**src/rtl/keypad_pkg.sv**
```systemverilog
// Shared key codes, entry FSM encoding and digit limit for the keypad decimal entry block.
package keypad_pkg;

   localparam int MAX_DIGITS = 5;

   localparam logic [3:0] KEY_0    = 4'd0;
   localparam logic [3:0] KEY_1    = 4'd1;
   localparam logic [3:0] KEY_2    = 4'd2;
   localparam logic [3:0] KEY_3    = 4'd3;
   localparam logic [3:0] KEY_4    = 4'd4;
   localparam logic [3:0] KEY_5    = 4'd5;
   localparam logic [3:0] KEY_6    = 4'd6;
   localparam logic [3:0] KEY_7    = 4'd7;
   localparam logic [3:0] KEY_8    = 4'd8;
   localparam logic [3:0] KEY_9    = 4'd9;
   localparam logic [3:0] KEY_A    = 4'd10;
   localparam logic [3:0] KEY_B    = 4'd11;
   localparam logic [3:0] KEY_C    = 4'd12;
   localparam logic [3:0] KEY_D    = 4'd13;
   localparam logic [3:0] KEY_STAR = 4'd14;
   localparam logic [3:0] KEY_HASH = 4'd15;

   typedef enum logic [1:0] {
      ST_ENTRY = 2'd0,
      ST_CONV  = 2'd1,
      ST_DONE  = 2'd2
   } entry_state_t;

   // Physical keypad layout: rows 1 2 3 A / 4 5 6 B / 7 8 9 C / * 0 # D.
   function automatic logic [3:0] key_at(input logic [1:0] row, input logic [1:0] col);
      logic [3:0] code;
      case ({row, col})
         4'd0:    code = KEY_1;
         4'd1:    code = KEY_2;
         4'd2:    code = KEY_3;
         4'd3:    code = KEY_A;
         4'd4:    code = KEY_4;
         4'd5:    code = KEY_5;
         4'd6:    code = KEY_6;
         4'd7:    code = KEY_B;
         4'd8:    code = KEY_7;
         4'd9:    code = KEY_8;
         4'd10:   code = KEY_9;
         4'd11:   code = KEY_C;
         4'd12:   code = KEY_STAR;
         4'd13:   code = KEY_0;
         4'd14:   code = KEY_HASH;
         default: code = KEY_D;
      endcase
      return code;
   endfunction

endpackage

```
**src/rtl/keypad_scanner.sv**
```systemverilog
// Column scan of the 4x4 keypad with per-scan classification and press/release debounce.
// Emits a one-cycle key_evt_o with key_code_o for each accepted press.
module keypad_scanner
   import keypad_pkg::*;
#(
   parameter int SCAN_DIV       = 50_000,
   parameter int DEBOUNCE_SCANS = 4
) (
   input  logic       clk_i,
   input  logic       rst_i,
   input  logic [3:0] rows_i,
   output logic [3:0] cols_o,
   output logic       key_evt_o,
   output logic [3:0] key_code_o
);

   localparam int DW = (SCAN_DIV > 1) ? $clog2(SCAN_DIV) : 1;
   localparam int CW = $clog2(DEBOUNCE_SCANS + 1);

   logic [DW-1:0] r_dwell;
   logic [1:0]    r_col;
   logic [1:0]    r_hits;
   logic [3:0]    r_code;
   logic          r_pressed;
   logic [3:0]    r_cand;
   logic [CW-1:0] r_deb_cnt;
   logic          r_evt;
   logic [3:0]    r_evt_code;

   logic          w_tick;
   logic [3:0]    w_row_hit;
   logic [2:0]    w_col_hits;
   logic [3:0]    w_col_code;
   logic [2:0]    w_sum;
   logic [1:0]    w_scan_hits;
   logic [3:0]    w_scan_code;
   logic [CW-1:0] w_run;
   logic [CW-1:0] w_press_run;

   assign w_tick    = (r_dwell == DW'(SCAN_DIV - 1));
   assign w_row_hit = ~rows_i;

   always_comb begin
      w_col_code = KEY_0;
      for (int r = 3; r >= 0; r--) begin
         if (w_row_hit[r]) w_col_code = key_at(2'(r), r_col);
      end
   end

   assign w_col_hits = {2'b00, w_row_hit[0]} + {2'b00, w_row_hit[1]}
                     + {2'b00, w_row_hit[2]} + {2'b00, w_row_hit[3]};

   // Hit count saturates at 2: anything beyond one key is simply "invalid".
   assign w_sum       = {1'b0, r_hits} + w_col_hits;
   assign w_scan_hits = (w_sum >= 3'd2) ? 2'd2 : w_sum[1:0];
   assign w_scan_code = (r_hits != 2'd0) ? r_code : w_col_code;

   assign w_run       = r_deb_cnt + CW'(1);
   assign w_press_run = ((r_deb_cnt != '0) && (w_scan_code == r_cand)) ? w_run : CW'(1);

   always_ff @(posedge clk_i) begin
      if (rst_i) begin
         r_dwell    <= '0;
         r_col      <= 2'd0;
         r_hits     <= 2'd0;
         r_code     <= 4'd0;
         r_pressed  <= 1'b0;
         r_cand     <= 4'd0;
         r_deb_cnt  <= '0;
         r_evt      <= 1'b0;
         r_evt_code <= 4'd0;
      end else begin
         r_evt <= 1'b0;
         if (w_tick) begin
            r_dwell <= '0;
            r_col   <= r_col + 2'd1;
            if (r_col == 2'd3) begin
               r_hits <= 2'd0;
               r_code <= 4'd0;
               case (w_scan_hits)
                  2'd1: begin
                     if (r_pressed) begin
                        r_deb_cnt <= '0;
                     end else if (w_press_run == CW'(DEBOUNCE_SCANS)) begin
                        r_evt      <= 1'b1;
                        r_evt_code <= w_scan_code;
                        r_pressed  <= 1'b1;
                        r_deb_cnt  <= '0;
                     end else begin
                        r_cand    <= w_scan_code;
                        r_deb_cnt <= w_press_run;
                     end
                  end
                  2'd0: begin
                     if (!r_pressed) begin
                        r_deb_cnt <= '0;
                     end else if (w_run == CW'(DEBOUNCE_SCANS)) begin
                        r_pressed <= 1'b0;
                        r_deb_cnt <= '0;
                     end else begin
                        r_deb_cnt <= w_run;
                     end
                  end
                  default: r_deb_cnt <= '0;
               endcase
            end else begin
               r_hits <= w_scan_hits;
               r_code <= w_scan_code;
            end
         end else begin
            r_dwell <= r_dwell + DW'(1);
         end
      end
   end

   assign cols_o     = ~(4'b0001 << r_col);
   assign key_evt_o  = r_evt;
   assign key_code_o = r_evt_code;

endmodule

```
**src/rtl/keypad_dec_entry.sv**
```systemverilog
// Keypad decimal entry: collects up to five BCD digits and converts them to a saturated 16-bit value.
// Define KEYPAD_BACKSPACE_EN to make 'D' delete the most recent digit.
//
// state    | meaning
// ST_ENTRY | collecting digits, '*' clears, '#' starts conversion
// ST_CONV  | five multiply-by-ten-and-add steps, most significant digit first
// ST_DONE  | one cycle: valid strobe, digit buffer clears
module keypad_dec_entry
   import keypad_pkg::*;
#(
   parameter int SCAN_DIV       = 50_000,
   parameter int DEBOUNCE_SCANS = 4
) (
   input  logic        clk_i,
   input  logic        rst_i,
   input  logic [3:0]  rows_i,
   output logic [3:0]  cols_o,
   output logic [19:0] bcd_o,
   output logic [2:0]  digit_cnt_o,
   output logic        busy_o,
   output logic [15:0] value_o,
   output logic        valid_o,
   output logic        ovf_o
);

   logic         w_key_evt;
   logic [3:0]   w_key_code;

   entry_state_t r_state, w_state_nxt;
   logic [19:0]  r_bcd, w_bcd_nxt;
   logic [2:0]   r_cnt, w_cnt_nxt;
   logic [16:0]  r_acc, w_acc_nxt;
   logic [2:0]   r_idx, w_idx_nxt;
   logic [15:0]  r_value, w_value_nxt;
   logic         r_ovf, w_ovf_nxt;
   logic         w_busy, w_valid;
   logic [3:0]   w_digit;
   logic [16:0]  w_acc_step;

   keypad_scanner #(
      .SCAN_DIV       (SCAN_DIV),
      .DEBOUNCE_SCANS (DEBOUNCE_SCANS)
   ) u_scanner (
      .clk_i      (clk_i),
      .rst_i      (rst_i),
      .rows_i     (rows_i),
      .cols_o     (cols_o),
      .key_evt_o  (w_key_evt),
      .key_code_o (w_key_code)
   );

   // Buffer stays intact through CONV so it can be read digit by digit.
   assign w_digit    = r_bcd[{r_idx, 2'b00} +: 4];
   assign w_acc_step = (r_acc << 3) + (r_acc << 1) + {13'd0, w_digit};

   always_comb begin
      w_state_nxt = r_state;
      w_bcd_nxt   = r_bcd;
      w_cnt_nxt   = r_cnt;
      w_acc_nxt   = r_acc;
      w_idx_nxt   = r_idx;
      w_value_nxt = r_value;
      w_ovf_nxt   = r_ovf;
      w_busy      = 1'b0;
      w_valid     = 1'b0;
      case (r_state)
         ST_ENTRY: begin
            if (w_key_evt) begin
               if (w_key_code <= KEY_9) begin
                  if (r_cnt < 3'(MAX_DIGITS)) begin
                     w_bcd_nxt = {r_bcd[15:0], w_key_code};
                     w_cnt_nxt = r_cnt + 3'd1;
                  end
               end else if (w_key_code == KEY_STAR) begin
                  w_bcd_nxt = 20'd0;
                  w_cnt_nxt = 3'd0;
               end else if (w_key_code == KEY_HASH) begin
                  w_state_nxt = ST_CONV;
                  w_acc_nxt   = 17'd0;
                  w_idx_nxt   = 3'(MAX_DIGITS - 1);
`ifdef KEYPAD_BACKSPACE_EN
               end else if ((w_key_code == KEY_D) && (r_cnt != 3'd0)) begin
                  w_bcd_nxt = {4'h0, r_bcd[19:4]};
                  w_cnt_nxt = r_cnt - 3'd1;
`endif
               end
            end
         end
         ST_CONV: begin
            w_busy    = 1'b1;
            w_acc_nxt = w_acc_step;
            if (r_idx == 3'd0) begin
               w_state_nxt = ST_DONE;
               // Five digits top out at 99999, so bit 16 alone flags overflow.
               w_value_nxt = w_acc_step[16] ? 16'hFFFF : w_acc_step[15:0];
               w_ovf_nxt   = w_acc_step[16];
            end else begin
               w_idx_nxt = r_idx - 3'd1;
            end
         end
         ST_DONE: begin
            w_valid     = 1'b1;
            w_bcd_nxt   = 20'd0;
            w_cnt_nxt   = 3'd0;
            w_state_nxt = ST_ENTRY;
         end
         default: w_state_nxt = ST_ENTRY;
      endcase
   end

   always_ff @(posedge clk_i) begin
      if (rst_i) begin
         r_state <= ST_ENTRY;
         r_bcd   <= 20'd0;
         r_cnt   <= 3'd0;
         r_acc   <= 17'd0;
         r_idx   <= 3'd0;
         r_value <= 16'd0;
         r_ovf   <= 1'b0;
      end else begin
         r_state <= w_state_nxt;
         r_bcd   <= w_bcd_nxt;
         r_cnt   <= w_cnt_nxt;
         r_acc   <= w_acc_nxt;
         r_idx   <= w_idx_nxt;
         r_value <= w_value_nxt;
         r_ovf   <= w_ovf_nxt;
      end
   end

   assign bcd_o       = r_bcd;
   assign digit_cnt_o = r_cnt;
   assign busy_o      = w_busy;
   assign valid_o     = w_valid;
   assign value_o     = r_value;
   assign ovf_o       = r_ovf;

endmodule

```
**config.mk**
```make
export PLATFORM = ihp-sg13g2
export DESIGN_NAME = keypad_dec_entry
export DESIGN_NICKNAME = d
export VERILOG_FILES = /design/src/rtl/keypad_pkg.sv /design/src/rtl/keypad_scanner.sv /design/src/rtl/keypad_dec_entry.sv
export SDC_FILE = /design/constraint.sdc
export NUM_CORES = 1
export LEC_CHECK = 0
export ABC_AREA = 0
export BUFFER_PORTS_ARGS = -buffer_cell sg13g2_buf_4
export CORE_MARGIN = 20
export CORE_UTILIZATION = 49
export CTS_CLUSTER_SIZE = 7
export DETAILED_ROUTE_END_ITERATION = 10
export PLACE_DENSITY_LB_ADDON = 0.15
export SKIP_CTS_REPAIR_TIMING = 1
export SLEW_MARGIN = 25
export SYNTH_ARGS = -nofsm -noshare
export SYNTH_HDL_FRONTEND = slang
export SYNTH_HIERARCHICAL = 1
export SYNTH_SLANG_ARGS = --single-unit
```
**constraint.sdc**
```tcl
create_clock -name clk_i -period 5.93 [get_ports clk_i]
set_input_delay 1.186 -clock clk_i [delete_from_list [all_inputs] [get_ports clk_i]]
set_output_delay 1.186 -clock clk_i [all_outputs]
set_load 0.03 [all_outputs]
```
**ihp-sg13g2_excerpts/config.mk**
```make
# Excerpt of ihp-sg13g2/config.mk
# The design's config.mk overrides what is set with ?=.
export DONT_USE_CELLS += \
sg13g2_lgcp_1 \
sg13g2_sighold \
sg13g2_slgcp_1 \
sg13g2_dfrbp_2
export IO_PLACER_V ?= Metal2
export IO_PLACER_H ?= Metal3
export MIN_ROUTING_LAYER    ?= Metal2
export MAX_ROUTING_LAYER    ?= Metal5
```
**ihp-sg13g2_excerpts/tech.lef**
```lef
# Excerpt of ihp-sg13g2/lef/sg13g2_tech.lef
LAYER Metal2
  TYPE ROUTING ;
  DIRECTION VERTICAL ;
  PITCH 0.48 ;
  WIDTH 0.20 ;
END Metal2
LAYER Metal3
  TYPE ROUTING ;
  DIRECTION HORIZONTAL ;
  PITCH 0.42 ;
  WIDTH 0.20 ;
END Metal3
LAYER Metal4
  TYPE ROUTING ;
  DIRECTION VERTICAL ;
  PITCH 0.48 ;
  WIDTH 0.20 ;
END Metal4
LAYER Metal5
  TYPE ROUTING ;
  DIRECTION HORIZONTAL ;
  PITCH 0.42 ;
  WIDTH 0.20 ;
END Metal5
# Excerpt of ihp-sg13g2/lef/sg13g2_stdcell.lef
SITE CoreSite
  CLASS CORE ;
  SIZE 0.48 BY 3.78 ;
END CoreSite
```
**ihp-sg13g2_excerpts/setRC.tcl**
```tcl
# Excerpt of ihp-sg13g2/setRC.tcl
# kohm/um and pF/um, for estimates until the routed wires are extracted.
set_layer_rc -layer Metal2 -resistance 2.53519E-03 -capacitance 1.69121E-04
set_layer_rc -layer Metal3 -resistance 1.54329E-03 -capacitance 1.82832E-04
set_layer_rc -layer Metal4 -resistance 6.31424E-04 -capacitance 1.66454E-04
set_layer_rc -layer Metal5 -resistance 6.84051E-04 -capacitance 8.57431E-05
set_wire_rc -signal -resistance 2.07259E-03 -capacitance 1.73072E-04
set_wire_rc -clock -resistance 2.48603E-03 -capacitance 1.44812E-04
```
**ihp-sg13g2_excerpts/cells.lib**
```liberty
/* Parts of the Liberty data used for synthesis and timing (excerpt, values as in the source). It
   holds, for a selection of cell families, the type with the most total area after synthesis (run
   1). It also covers part of the worst setup path after synthesis (run 1). Delay tables are given
   for some arcs of that path, cut to the rows and columns near its slews and loads. Of an arc's
   conditions, only those that set its delay on the path are kept. The other tables are samples, cut
   to their first index points. Everything else is left out. */
/* ihp-sg13g2/lib/sg13g2_stdcell_typ_1p20V_25C.lib */
library (sg13g2_stdcell_typ_1p20V_25C) {
  delay_model : table_lookup;
  capacitive_load_unit (1,pf);
  leakage_power_unit : "1pW";
  time_unit : "1ns";
  voltage_unit : "1V";
  nom_temperature : 25;
  nom_voltage : 1.2;
  operating_conditions (sg13g2_stdcell_typ_1p20V_25C) {
    process : 1;
    temperature : 25;
    voltage : 1.2;
  }
  lu_table_template (TIMING_DELAY_7x7ds1) {
    variable_1 : input_net_transition;
    variable_2 : total_output_net_capacitance;
  }
  power_lut_template (passive_POWER_7x1ds1) {
    variable_1 : input_transition_time;
  }
  cell (sg13g2_a221oi_1) {
    area : 14.5152;
    pin (Y) {
      direction : "output";
      function : "!((A1*A2)+(B1*B2)+C1)";
      timing () {
        related_pin : "B1";
        timing_sense : negative_unate;
        timing_type : combinational;
        when : "(A1 * !A2 * B2 * !C1)";
        cell_rise (TIMING_DELAY_7x7ds1) {
          index_1 ("0.0186, 0.0966");
          index_2 ("0.001, 0.0234");
          values ( \
            "0.0954356, 0.296232", \
            "0.122105, 0.32595" \
          );
        }
      }
    }
    pin (A1) {
      direction : "input";
      capacitance : 0.00296655;
      rise_capacitance : 0.00294125;
      fall_capacitance : 0.00299185;
    }
    pin (A2) {
      direction : "input";
      capacitance : 0.00300247;
      rise_capacitance : 0.00305076;
      fall_capacitance : 0.00295419;
    }
    pin (B1) {
      direction : "input";
      capacitance : 0.00292453;
      rise_capacitance : 0.00291621;
      fall_capacitance : 0.00293285;
    }
    pin (B2) {
      direction : "input";
      capacitance : 0.00302059;
      rise_capacitance : 0.00308525;
      fall_capacitance : 0.00295594;
    }
    pin (C1) {
      direction : "input";
      capacitance : 0.0028559;
      rise_capacitance : 0.00293337;
      fall_capacitance : 0.00277843;
    }
  }
  cell (sg13g2_dfrbpq_1) {
    area : 48.9888;
    cell_leakage_power : 510.516;
    pin (Q) {
      direction : "output";
      function : "IQ";
    }
    pin (CLK) {
      direction : "input";
      capacitance : 0.00276968;
      rise_capacitance : 0.00296935;
      fall_capacitance : 0.00253673;
      internal_power () {
        rise_power (passive_POWER_7x1ds1) {
          index_1 ("0.0186, 0.0966, 0.174");
          values ( \
            "0.0110468, 0.0106605, 0.0106869" \
          );
        }
      }
    }
    pin (D) {
      direction : "input";
      capacitance : 0.00141962;
      rise_capacitance : 0.00140953;
      fall_capacitance : 0.00142972;
    }
    pin (RESET_B) {
      direction : "input";
      capacitance : 0.00508666;
      rise_capacitance : 0.00509659;
      fall_capacitance : 0.00507838;
    }
    ff (IQ,IQN) {
      clear : "RESET_B'";
      clocked_on : "CLK";
      next_state : "D";
    }
  }
  cell (sg13g2_mux2_1) {
    area : 18.144;
    cell_leakage_power : 246.339;
    pin (X) {
      direction : "output";
      function : "(!S*A0)+(S*A1)";
      timing () {
        related_pin : "S";
        timing_sense : negative_unate;
        timing_type : combinational;
        when : "(A0 * !A1)";
        cell_fall (TIMING_DELAY_7x7ds1) {
          index_1 ("0.174, 0.3294");
          index_2 ("0.001, 0.0234, 0.039");
          values ( \
            "0.193266, 0.259153, 0.295551", \
            "0.223782, 0.289763, 0.326061" \
          );
        }
      }
    }
    pin (A0) {
      direction : "input";
      capacitance : 0.00278055;
      rise_capacitance : 0.00282301;
      fall_capacitance : 0.00273808;
    }
    pin (A1) {
      direction : "input";
      capacitance : 0.00288461;
      rise_capacitance : 0.0029269;
      fall_capacitance : 0.00284232;
    }
    pin (S) {
      direction : "input";
      capacitance : 0.00505031;
      rise_capacitance : 0.00509659;
      fall_capacitance : 0.00500403;
    }
  }
  cell (sg13g2_nand4_1) {
    area : 10.8864;
    pin (Y) {
      direction : "output";
      function : "!(A*B*C*D)";
      timing () {
        related_pin : "A";
        timing_sense : negative_unate;
        timing_type : combinational;
        cell_fall (TIMING_DELAY_7x7ds1) {
          index_1 ("0.0186, 0.0966, 0.174");
          index_2 ("0.001, 0.0234");
          values ( \
            "0.0571422, 0.23621", \
            "0.0832838, 0.269501", \
            "0.101703, 0.302745" \
          );
        }
      }
    }
    pin (A) {
      direction : "input";
      capacitance : 0.00287103;
      rise_capacitance : 0.00290247;
      fall_capacitance : 0.00283958;
    }
    pin (B) {
      direction : "input";
      capacitance : 0.00301034;
      rise_capacitance : 0.00310698;
      fall_capacitance : 0.00291369;
    }
    pin (C) {
      direction : "input";
      capacitance : 0.00302907;
      rise_capacitance : 0.00313842;
      fall_capacitance : 0.00291972;
    }
    pin (D) {
      direction : "input";
      capacitance : 0.00299934;
      rise_capacitance : 0.00312127;
      fall_capacitance : 0.00287742;
    }
  }
  cell (sg13g2_nor2_1) {
    area : 7.2576;
    cell_leakage_power : 82.9235;
    pin (Y) {
      direction : "output";
      function : "!(A+B)";
    }
    pin (A) {
      direction : "input";
      capacitance : 0.00304068;
      rise_capacitance : 0.00301218;
      fall_capacitance : 0.00306918;
    }
    pin (B) {
      direction : "input";
      capacitance : 0.00291906;
      rise_capacitance : 0.00299277;
      fall_capacitance : 0.00284534;
    }
  }
  cell (sg13g2_o21ai_1) {
    area : 9.072;
    cell_leakage_power : 126.64;
    pin (Y) {
      direction : "output";
      function : "!((A1+A2)*B1)";
    }
    pin (A1) {
      direction : "input";
      capacitance : 0.00337155;
      rise_capacitance : 0.00346418;
      fall_capacitance : 0.00327892;
    }
    pin (A2) {
      direction : "input";
      capacitance : 0.0033406;
      rise_capacitance : 0.00352754;
      fall_capacitance : 0.00315366;
    }
    pin (B1) {
      direction : "input";
      capacitance : 0.00320963;
      rise_capacitance : 0.00329962;
      fall_capacitance : 0.00311964;
    }
  }
  cell (sg13g2_xnor2_1) {
    area : 14.5152;
    cell_leakage_power : 194.767;
    pin (Y) {
      direction : "output";
      function : "!(A^B)";
    }
    pin (A) {
      direction : "input";
      capacitance : 0.00562179;
      rise_capacitance : 0.00565498;
      fall_capacitance : 0.0055886;
    }
    pin (B) {
      direction : "input";
      capacitance : 0.00508831;
      rise_capacitance : 0.00510961;
      fall_capacitance : 0.00506701;
    }
  }
  cell (sg13g2_xor2_1) {
    area : 14.5152;
    pin (X) {
      direction : "output";
      function : "(A^B)";
      timing () {
        related_pin : "B";
        timing_sense : positive_unate;
        timing_type : combinational;
        when : "!A";
        cell_rise (TIMING_DELAY_7x7ds1) {
          index_1 ("0.174, 0.3294");
          index_2 ("0.001, 0.0234");
          values ( \
            "0.127468, 0.258204", \
            "0.158904, 0.289961" \
          );
        }
      }
    }
    pin (A) {
      direction : "input";
      capacitance : 0.00574527;
      rise_capacitance : 0.00581365;
      fall_capacitance : 0.00567688;
    }
    pin (B) {
      direction : "input";
      capacitance : 0.00513561;
      rise_capacitance : 0.00521677;
      fall_capacitance : 0.00505445;
    }
  }
}
```
# The excerpt's cells in the synthesized netlist (run 1)
[synth_cells_by_type]
columns = ["cell_type", "n", "total_area_um2"]
rows = [
  ["dfrbpq_1", 98, 4800.9],
  ["o21ai_1", 75, 680.4],
  ["xnor2_1", 45, 653.2],
  ["nor2_1", 88, 638.7],
  ["mux2_1", 33, 598.8],
  ["a221oi_1", 16, 232.2],
  ["xor2_1", 15, 217.7],
  ["nand4_1", 10, 108.9],
  ["other types (32)", 453, 4259.2],
  ["total", 833, 12189.9],
]

# Cell delays on the worst setup path before layout (run 1)
# No wires, ideal clock.
[synth_launch]
path_kind = "input to register"
input_arrival_ns = 1.1860
[synth_arcs]
columns = ["cell_type", "pins", "edges", "in_slew_ns", "load_pF", "arc_delay_ns", "t_out_ns"]
rows = [
  ["buf_8", "A->X", "rise->rise", 0.0000, 0.0303, 0.0583, 1.2443],
  ["nand2_2", "A->Y", "rise->fall", 0.0277, 0.0085, 0.0470, 1.2913],
  ["and4_1", "D->X", "fall->fall", 0.0390, 0.0059, 0.0990, 1.3903],
  ["a221oi_1", "B1->Y", "fall->rise", 0.0329, 0.0142, 0.2192, 1.6095],
  ["xor2_1", "B->X", "rise->rise", 0.2444, 0.0082, 0.1836, 1.7931],
  ["nand4_1", "A->Y", "rise->fall", 0.1079, 0.0061, 0.1290, 1.9220],
  ["o21ai_1", "A2->Y", "fall->rise", 0.1156, 0.0153, 0.1999, 2.1219],
  ["mux2_1", "S->X", "rise->fall", 0.1913, 0.0014, 0.1979, 2.3198],
]
[synth_capture]
t_arrival_ns = 2.3198
required_ns = 5.8081
slack_ns = 3.4882

==> impl_metrics.yaml, run 1 <==
critical_path:
  r2r_slack_ns: 2.97
  critPathLaunchType: "flip-flop"
  rr_worst_depth: 15
  r2r_end: "ovf_o$_SDFFE_PP0P_"
  critPathArrivalTime_ns: 3.14
  crit_fanout: 8
  critPathLaunch: "r_idx[2]$_SDFFE_PP0P_"
  reg2reg_from: "r_idx[2]$_SDFFE_PP0P_"
  critPathKind: "flip-flop to flip-flop"
  crit_required_ns: 6.10
  endpoint_kind: "flip-flop"
timing:
  tightest_slew_ns: 0.396
  report.final.hold_viol_count: 0
  finalSetupViolations: 0
  slew-limit-headroom_pct: 84.2
  rsz0062_at_grt: "false"
  drv_fanout: 1
  period_minus_slack_ns: 2.96
  setup_ws_ns: 2.97
  report.final.slew_viol_count: 0
  finClkSkew_ns: 0.00578
  fin_crit_sh_pct: 49.9
  setup-tns-final_ns: 0
  clock.fmax_mhz: 338
routing:
  drt_iter0_drc: 288
  vias_per_cell: 5.91
  drt_wl_total_um: 22300
  vias: 5950
  remaining_drc_errors: 0
  post_drt_wl_per_cell_um: 22.1
  first_pass_iters: 4
  ant_nets: 0
layout:
  final_util_pct: 58.3
  final_nets: 1000
  stdcell_count: 1006
  diodes: 0
  multi_input_area_mm2: 0.00653
  syn_to_final_growth_pct: 16.7
  drive_above_1_share_pct: 10.0
  layout_common_cells: "98 x dfrbpq_1, 98 x tiehi, 88 x nor2_1"
  seq_area_mm2: 0.00480
  nFillCells: 1380
run:
  maxCapViolCount: 0
hold_path:
  hp-class: "flip-flop to flip-flop"
  min_from: "u_scanner/r_code[1]$_SDFFE_PP0P_"
  min_path_cells: 2
  min_to: "u_scanner/r_code[1]$_SDFFE_PP0P_"
floorplan:
  die_h_um: 198
  dieWidth_um: 198
  rows: 41
  n_tap_cell: 0
  dieArea_mm2: 0.0391
  start_util_pct: 50.0
  core_area_mm2: 0.0244
  pin_count: 52
placed_design:
  io_buffers: 51
  gp_congestion: 0.492
  dp_slack_ns: 3.03
  post-place-cells: 975
  hpwl_um: 17500
synth:
  synth_ff_type: "dfrbpq_1"
  yosysSeqAreaShare_pct: 39.4
  syn_inst: 833
  yosysTopAreaCell: "dfrbpq_1"
  synth_cell_types: 40
  yosysTopAreaCellShare_pct: 39.4
  avgSynthCellArea_um2: 14.6
  syn_area_mm2: 0.0122
  ys_ff_latch: 98
  ys_warn_count: 4
  ys_top_cells_by_area: "dfrbpq_1 39%, o21ai_1 5.6%, xnor2_1 5.4%, nor2_1 5.2%, mux2_1 4.9%"
clock_network:
  cts_root_buf: "buf_8"
  clk_pin_slew_ns: 0.03
  cts_htree_levels: 4
  cts_buffers: 17
  clock_latency_ns: 0.30
  cts_buffer_depth: 2
  cts_tree: "built"
  cts.sinks: 98
pwr:
  power.total_mw: 1.55
  ir_drop_uv: 6610
  p_per_area_mw_per_mm2: 109
  power.leakage_nw: 700
run_status:
  status: "complete, but fails checks"
  violations: "max-fanout violations"
grt:
  antenna_found_initial: 0
  grt.overflow.total: 0
  gr-usage-all-layers_pct: 7.75
  grt_max_degree: 17
  grt_pass1_vias: 5949
  grt_pass1_wl_um: 36000
[sequential cells by signal, summed over array words and instances, names as in the netlist, 3 cells and up]
name	cells
u_scanner/r_cand	4
u_scanner/r_deb_cnt	3
bcd_o	20
value_o	16
u_scanner/key_code_o	4
r_acc	16
digit_cnt_o	3
r_idx	3
u_scanner/r_dwell	16
u_scanner/r_code	4
[critical path, cell delays in order (launching register included)]
cell      delay (ns)
dfrbpq_1        0.23
buf_1           0.18
mux2_1          0.19
a22oi_1         0.20
and3_2          0.23
nor2_2          0.07
a221oi_1        0.29
o21ai_1         0.13
o21ai_1         0.11
and3_2          0.18
o21ai_1         0.08
xnor2_1         0.29
buf_1           0.23
buf_1           0.26
nand2_2         0.10
a21oi_2         0.07
[through the flow]
stage                     instance area [um2]  hold WS [ns]
after detailed placement                13400         0.282
after global placement                  13400         0.286
after global routing                    14200         0.310
after CTS                               14200         0.292
final                                   14200         0.284
after floorplan                         12900         0.260
[how the worst max path moves through the flow]
stage                                       endpoint  slack (ns)
floorplan           u_scanner/r_cand[2]$_SDFFE_PP0P_        3.49
global placement    u_scanner/r_cand[2]$_SDFFE_PP0P_        3.14
detailed placement                ovf_o$_SDFFE_PP0P_        3.03
CTS                               ovf_o$_SDFFE_PP0P_        3.01
global route                      ovf_o$_SDFFE_PP0P_        2.72
finish                            ovf_o$_SDFFE_PP0P_        2.97
[metal layers]
layer / share of wire, % / up-vias / routed length [um] / GRT usage (%)
Metal5: 0 / - / 0 / 0
Metal4: 2.5 / 0 / 561 / 0.0228
Metal3: 42 / 121 / 9320 / 11.5
Metal2: 56 / 2675 / 12400 / 20.6
Metal1: - / 3154 / - / -
[power by group]
part	internal [mW]	switching [mW]
sequential	0.896	0.00111
clock	0.411	0.208
combinational	0.00991	0.0236
total	1.32	0.232
[synth_stat cells (all sizes together), types with 10 or more instances]
master	instances
nor2b	20
buf	62
nor2	100
nand4	10
nand3	24
xnor2	45
inv	39
dfrbpq	98
a21oi	51
nand2	72
a22oi	28
o21ai	75
and2	38
mux2	33
a221oi	16
nor3	30
a21o	10
nor4	11
xor2	15
or2	11
nand2b	20
[final cells by class]
class                      count  area share [%]
clock buffer                  17            5.27
clock inverter                14           0.535
inverter                      39            1.49
multi-input combinational    632            45.9
sequential                    98            33.7
tie                           98            5.00
timing repair buffer         108            8.11
[kinds of logic (layout without fill, tap and decap cells)]
kind of cell | count (synthesis) | after routing | share of synthesized area (%)
other | 2 | 98 | 0.119
buffers and inverters | 101 | 178 | 6.95
XOR/XNOR | 60 | 60 | 7.14
AO/OA/AOI/OAI | 180 | 180 | 15.1
multiplexers | 34 | 34 | 5.22
AND/OR/NAND/NOR | 358 | 358 | 26.1
flip-flops | 98 | 98 | 39.4
Power figures use the tool's default switching activity.
==> run 2, diff against run 1 <==
Settings changed: ABC_AREA 0 to 1.
Clock period 5.93 ns to 3 ns, I/O delays scaled along.
==> run 2 against run 1 <==
- the run still ends with max-fanout violations unresolved
- global-route usage decreased by 0.47 points
- cell area decreased by 9.2%
- maximum frequency increased by 13%
- total power increased by 97%
- via count decreased by 14%
==> impl_metrics.yaml, run 2 <==
critical_path:
  critPathArrivalTime_ns: 2.79
  slowest_stage: "buf_1"
  critPathLaunchType: "flip-flop"
  critical-path-top-delay-family: "simple AND/OR/NAND/NOR gates"
  endpoint_kind: "flip-flop"
  critical_path.most_common_cell: "nand2_2"
  r2r_slack_ns: 0.38
  crit_required_ns: 3.17
  critPathKind: "flip-flop to flip-flop"
  path_buf_inv: 3
  slowest_delay_ns: 0.23
  rr_worst_depth: 27
  critical_path_depth: 27
  crit_fanout: 8
routing:
  vias_per_cell: 5.33
  vias: 5103
  drt_iter0_drc: 268
  wl_metal4_um: 345
  remaining_drc_errors: 0
  drt_wl_total_um: 18400
  ant_nets: 0
  post_drt_wl_per_cell_um: 19.2
  wirelength_metal2_um: 11000
  first_pass_iters: 5
  wl_metal3_um: 7100
placed_design:
  hpwl_um: 14800
  dp_slack_ns: 0.414
  io_buffers: 51
  place_area_mm2: 0.0121
  gp_congestion: 0.505
  post-place-cells: 926
hold_path:
  hp-class: "flip-flop to flip-flop"
  min_path_cells: 2
layout:
  syn_to_final_growth_pct: 20.6
  final_nets: 951
  design_area_mm2: 0.0129
  drive_above_1_share_pct: 12.5
  layout_common_cells: "134 x nand2_1, 112 x nor2_1, 101 x inv_1"
  diodes: 0
  largest_register_ffs: 20
  final_common_cell: "nand2_1"
  nFillCells: 1152
  stdcell_count: 957
  final_util_pct: 61.1
run:
  maxCapViolCount: 0
timing:
  setup_ws_ns: 0.382
  drv_fanout: 1
  period_minus_slack_ns: 2.62
  clock.fmax_mhz: 382
  slew-limit-headroom_pct: 87.0
  fin_crit_sh_pct: 87.3
  report.final.hold_viol_count: 0
  tightest_slew_ns: 0.326
  report.final.slew_viol_count: 0
  setup-tns-final_ns: 0
  finClkSkew_ns: 0.0129
  rsz0062_at_grt: "false"
  finalSetupViolations: 0
  timing.hold.ws_ns: 0.282
synth:
  avgSynthCellArea_um2: 13.8
  syn_inst: 774
  ys_ff_latch: 98
  synth_ff_type: "dfrbpq_1"
  yosysSeqAreaShare_pct: 44.8
  yosysTopAreaCellShare_pct: 44.8
  synth_cell_types: 36
  ys_warn_count: 4
  syn_area_mm2: 0.0107
  ys_top_cells_by_area: "dfrbpq_1 45%, nand2_1 9.1%, nor2_1 7.6%, inv_1 4.4%, xnor2_1 3.9%"
  yosysMostFrequentCell: "nand2_1"
  yosysTopAreaCell: "dfrbpq_1"
  synth_common_cells: "134 x nand2_1, 112 x nor2_1, 98 x dfrbpq_1"
pwr:
  p_seq_share_pct: 58.1
  ir_drop_uv: 2750
  pwr-share-comb_pct: 2.2
  p_switching_uw: 450
  power.leakage_nw: 579
  power.total_mw: 3.05
  switching_share_pct: 14.7
  p_clk_share_pct: 39.7
  internal_power_mw: 2.60
  p_per_area_mw_per_mm2: 236
floorplan:
  die_h_um: 188
  rows: 38
  pin_count: 52
  start_util_pct: 50.6
  dieWidth_um: 188
  dieArea_mm2: 0.0353
  core_area_mm2: 0.0212
  n_tap_cell: 0
grt:
  grt_pass1_wl_um: 30600
  busiest_layer: "Metal2"
  antenna_found_initial: 0
  grt_pass1_vias: 5137
  metal3_usage_pct: 10.5
  gr-usage-metal2_pct: 19.6
  grtUsagemetal4_pct: 0.113
  grt_max_degree: 17
  gr-usage-all-layers_pct: 7.28
  grt.overflow.total: 0
clock_network:
  cts_tree: "built"
  clk_pin_slew_ns: 0.03
  cts.sinks: 98
  cts_htree_levels: 4
  clock_latency_ns: 0.30
  cts_root_buf: "buf_8"
  cts_buffers: 17
  cts_buffer_depth: 2
run_status:
  violations: "max-fanout violations"
  status: "complete, but fails checks"
-- run 2: cell types whose count changed after synthesis, moves of 20 or more --
cell,previous run,this run
mux2_1,33,1
o21ai_1,75,40
nand2_1,69,134
buf_1,40,20
inv_1,39,87
and2_1,38,1
a22oi_1,28,2
nor2_1,88,112
-- run 2: kinds of logic (layout without fill, tap and decap cells) --
kind of cell              Yosys count  in the layout  synth area share (%)
muxes                               1              1                 0.169
other                               2             98                 0.135
DFF                                98             98                  44.8
xor gates and xnor gates           48             48                  6.50
and+or+nand+nor                   404            404                  31.2
buffers and inverters             119            206                  7.81
AOI/OAI and AO/OA                 102            102                  9.41
-- run 2: final cells by class --
class / instances / area [um2] / area share [%]
Clock inverter: 14 / 76.2 / 0.590
Multi-Input combinational cell: 555 / 5060 / 39.2
Sequential cell: 98 / 4800 / 37.1
Clock buffer: 17 / 749 / 5.80
Timing Repair Buffer: 81 / 958 / 7.41
Inverter: 94 / 566 / 4.38
Tie cell: 98 / 711 / 5.50
-- run 2: metal layers --
metal / part of all wire [%] / vias to the layer above
Metal1: - / 2798
Metal2: 60 / 2237
Metal3: 39 / 68
Metal4: 1.9 / 0
Metal5: 0 / -
-- run 2: power groups by stage --
stage / Combinational, mW / Sequential (mW) / Clock (mW)
2_1_floorplan: 0.0487 / 1.79 / 0
3_3_place_gp: 0.0647 / 1.79 / 0
3_5_place_dp: 0.0661 / 1.79 / 0
4_1_cts: 0.0663 / 1.77 / 1.24
5_1_grt: 0.0783 / 1.77 / 1.29
6_report: 0.0681 / 1.77 / 1.21
-- run 2: worst min-delay path, stage by stage, from the launching register on --
cell and delay [ns]:
dfrbpq_1 0.19, inv_1 0.04, a21oi_1 0.03
-- run 2: path summary, 6_finish.rpt --
path | to | startpoint
worst max-delay path | value_o[12]$_SDFFE_PP0P_ | r_idx[1]$_SDFFE_PP0P_
worst min-delay path | u_scanner/r_deb_cnt[2]$_SDFFE_PP0P_ | u_scanner/r_deb_cnt[2]$_SDFFE_PP0P_
worst max register to register | value_o[12]$_SDFFE_PP0P_ | r_idx[1]$_SDFFE_PP0P_
worst min register to register | u_scanner/r_deb_cnt[2]$_SDFFE_PP0P_ | u_scanner/r_deb_cnt[2]$_SDFFE_PP0P_
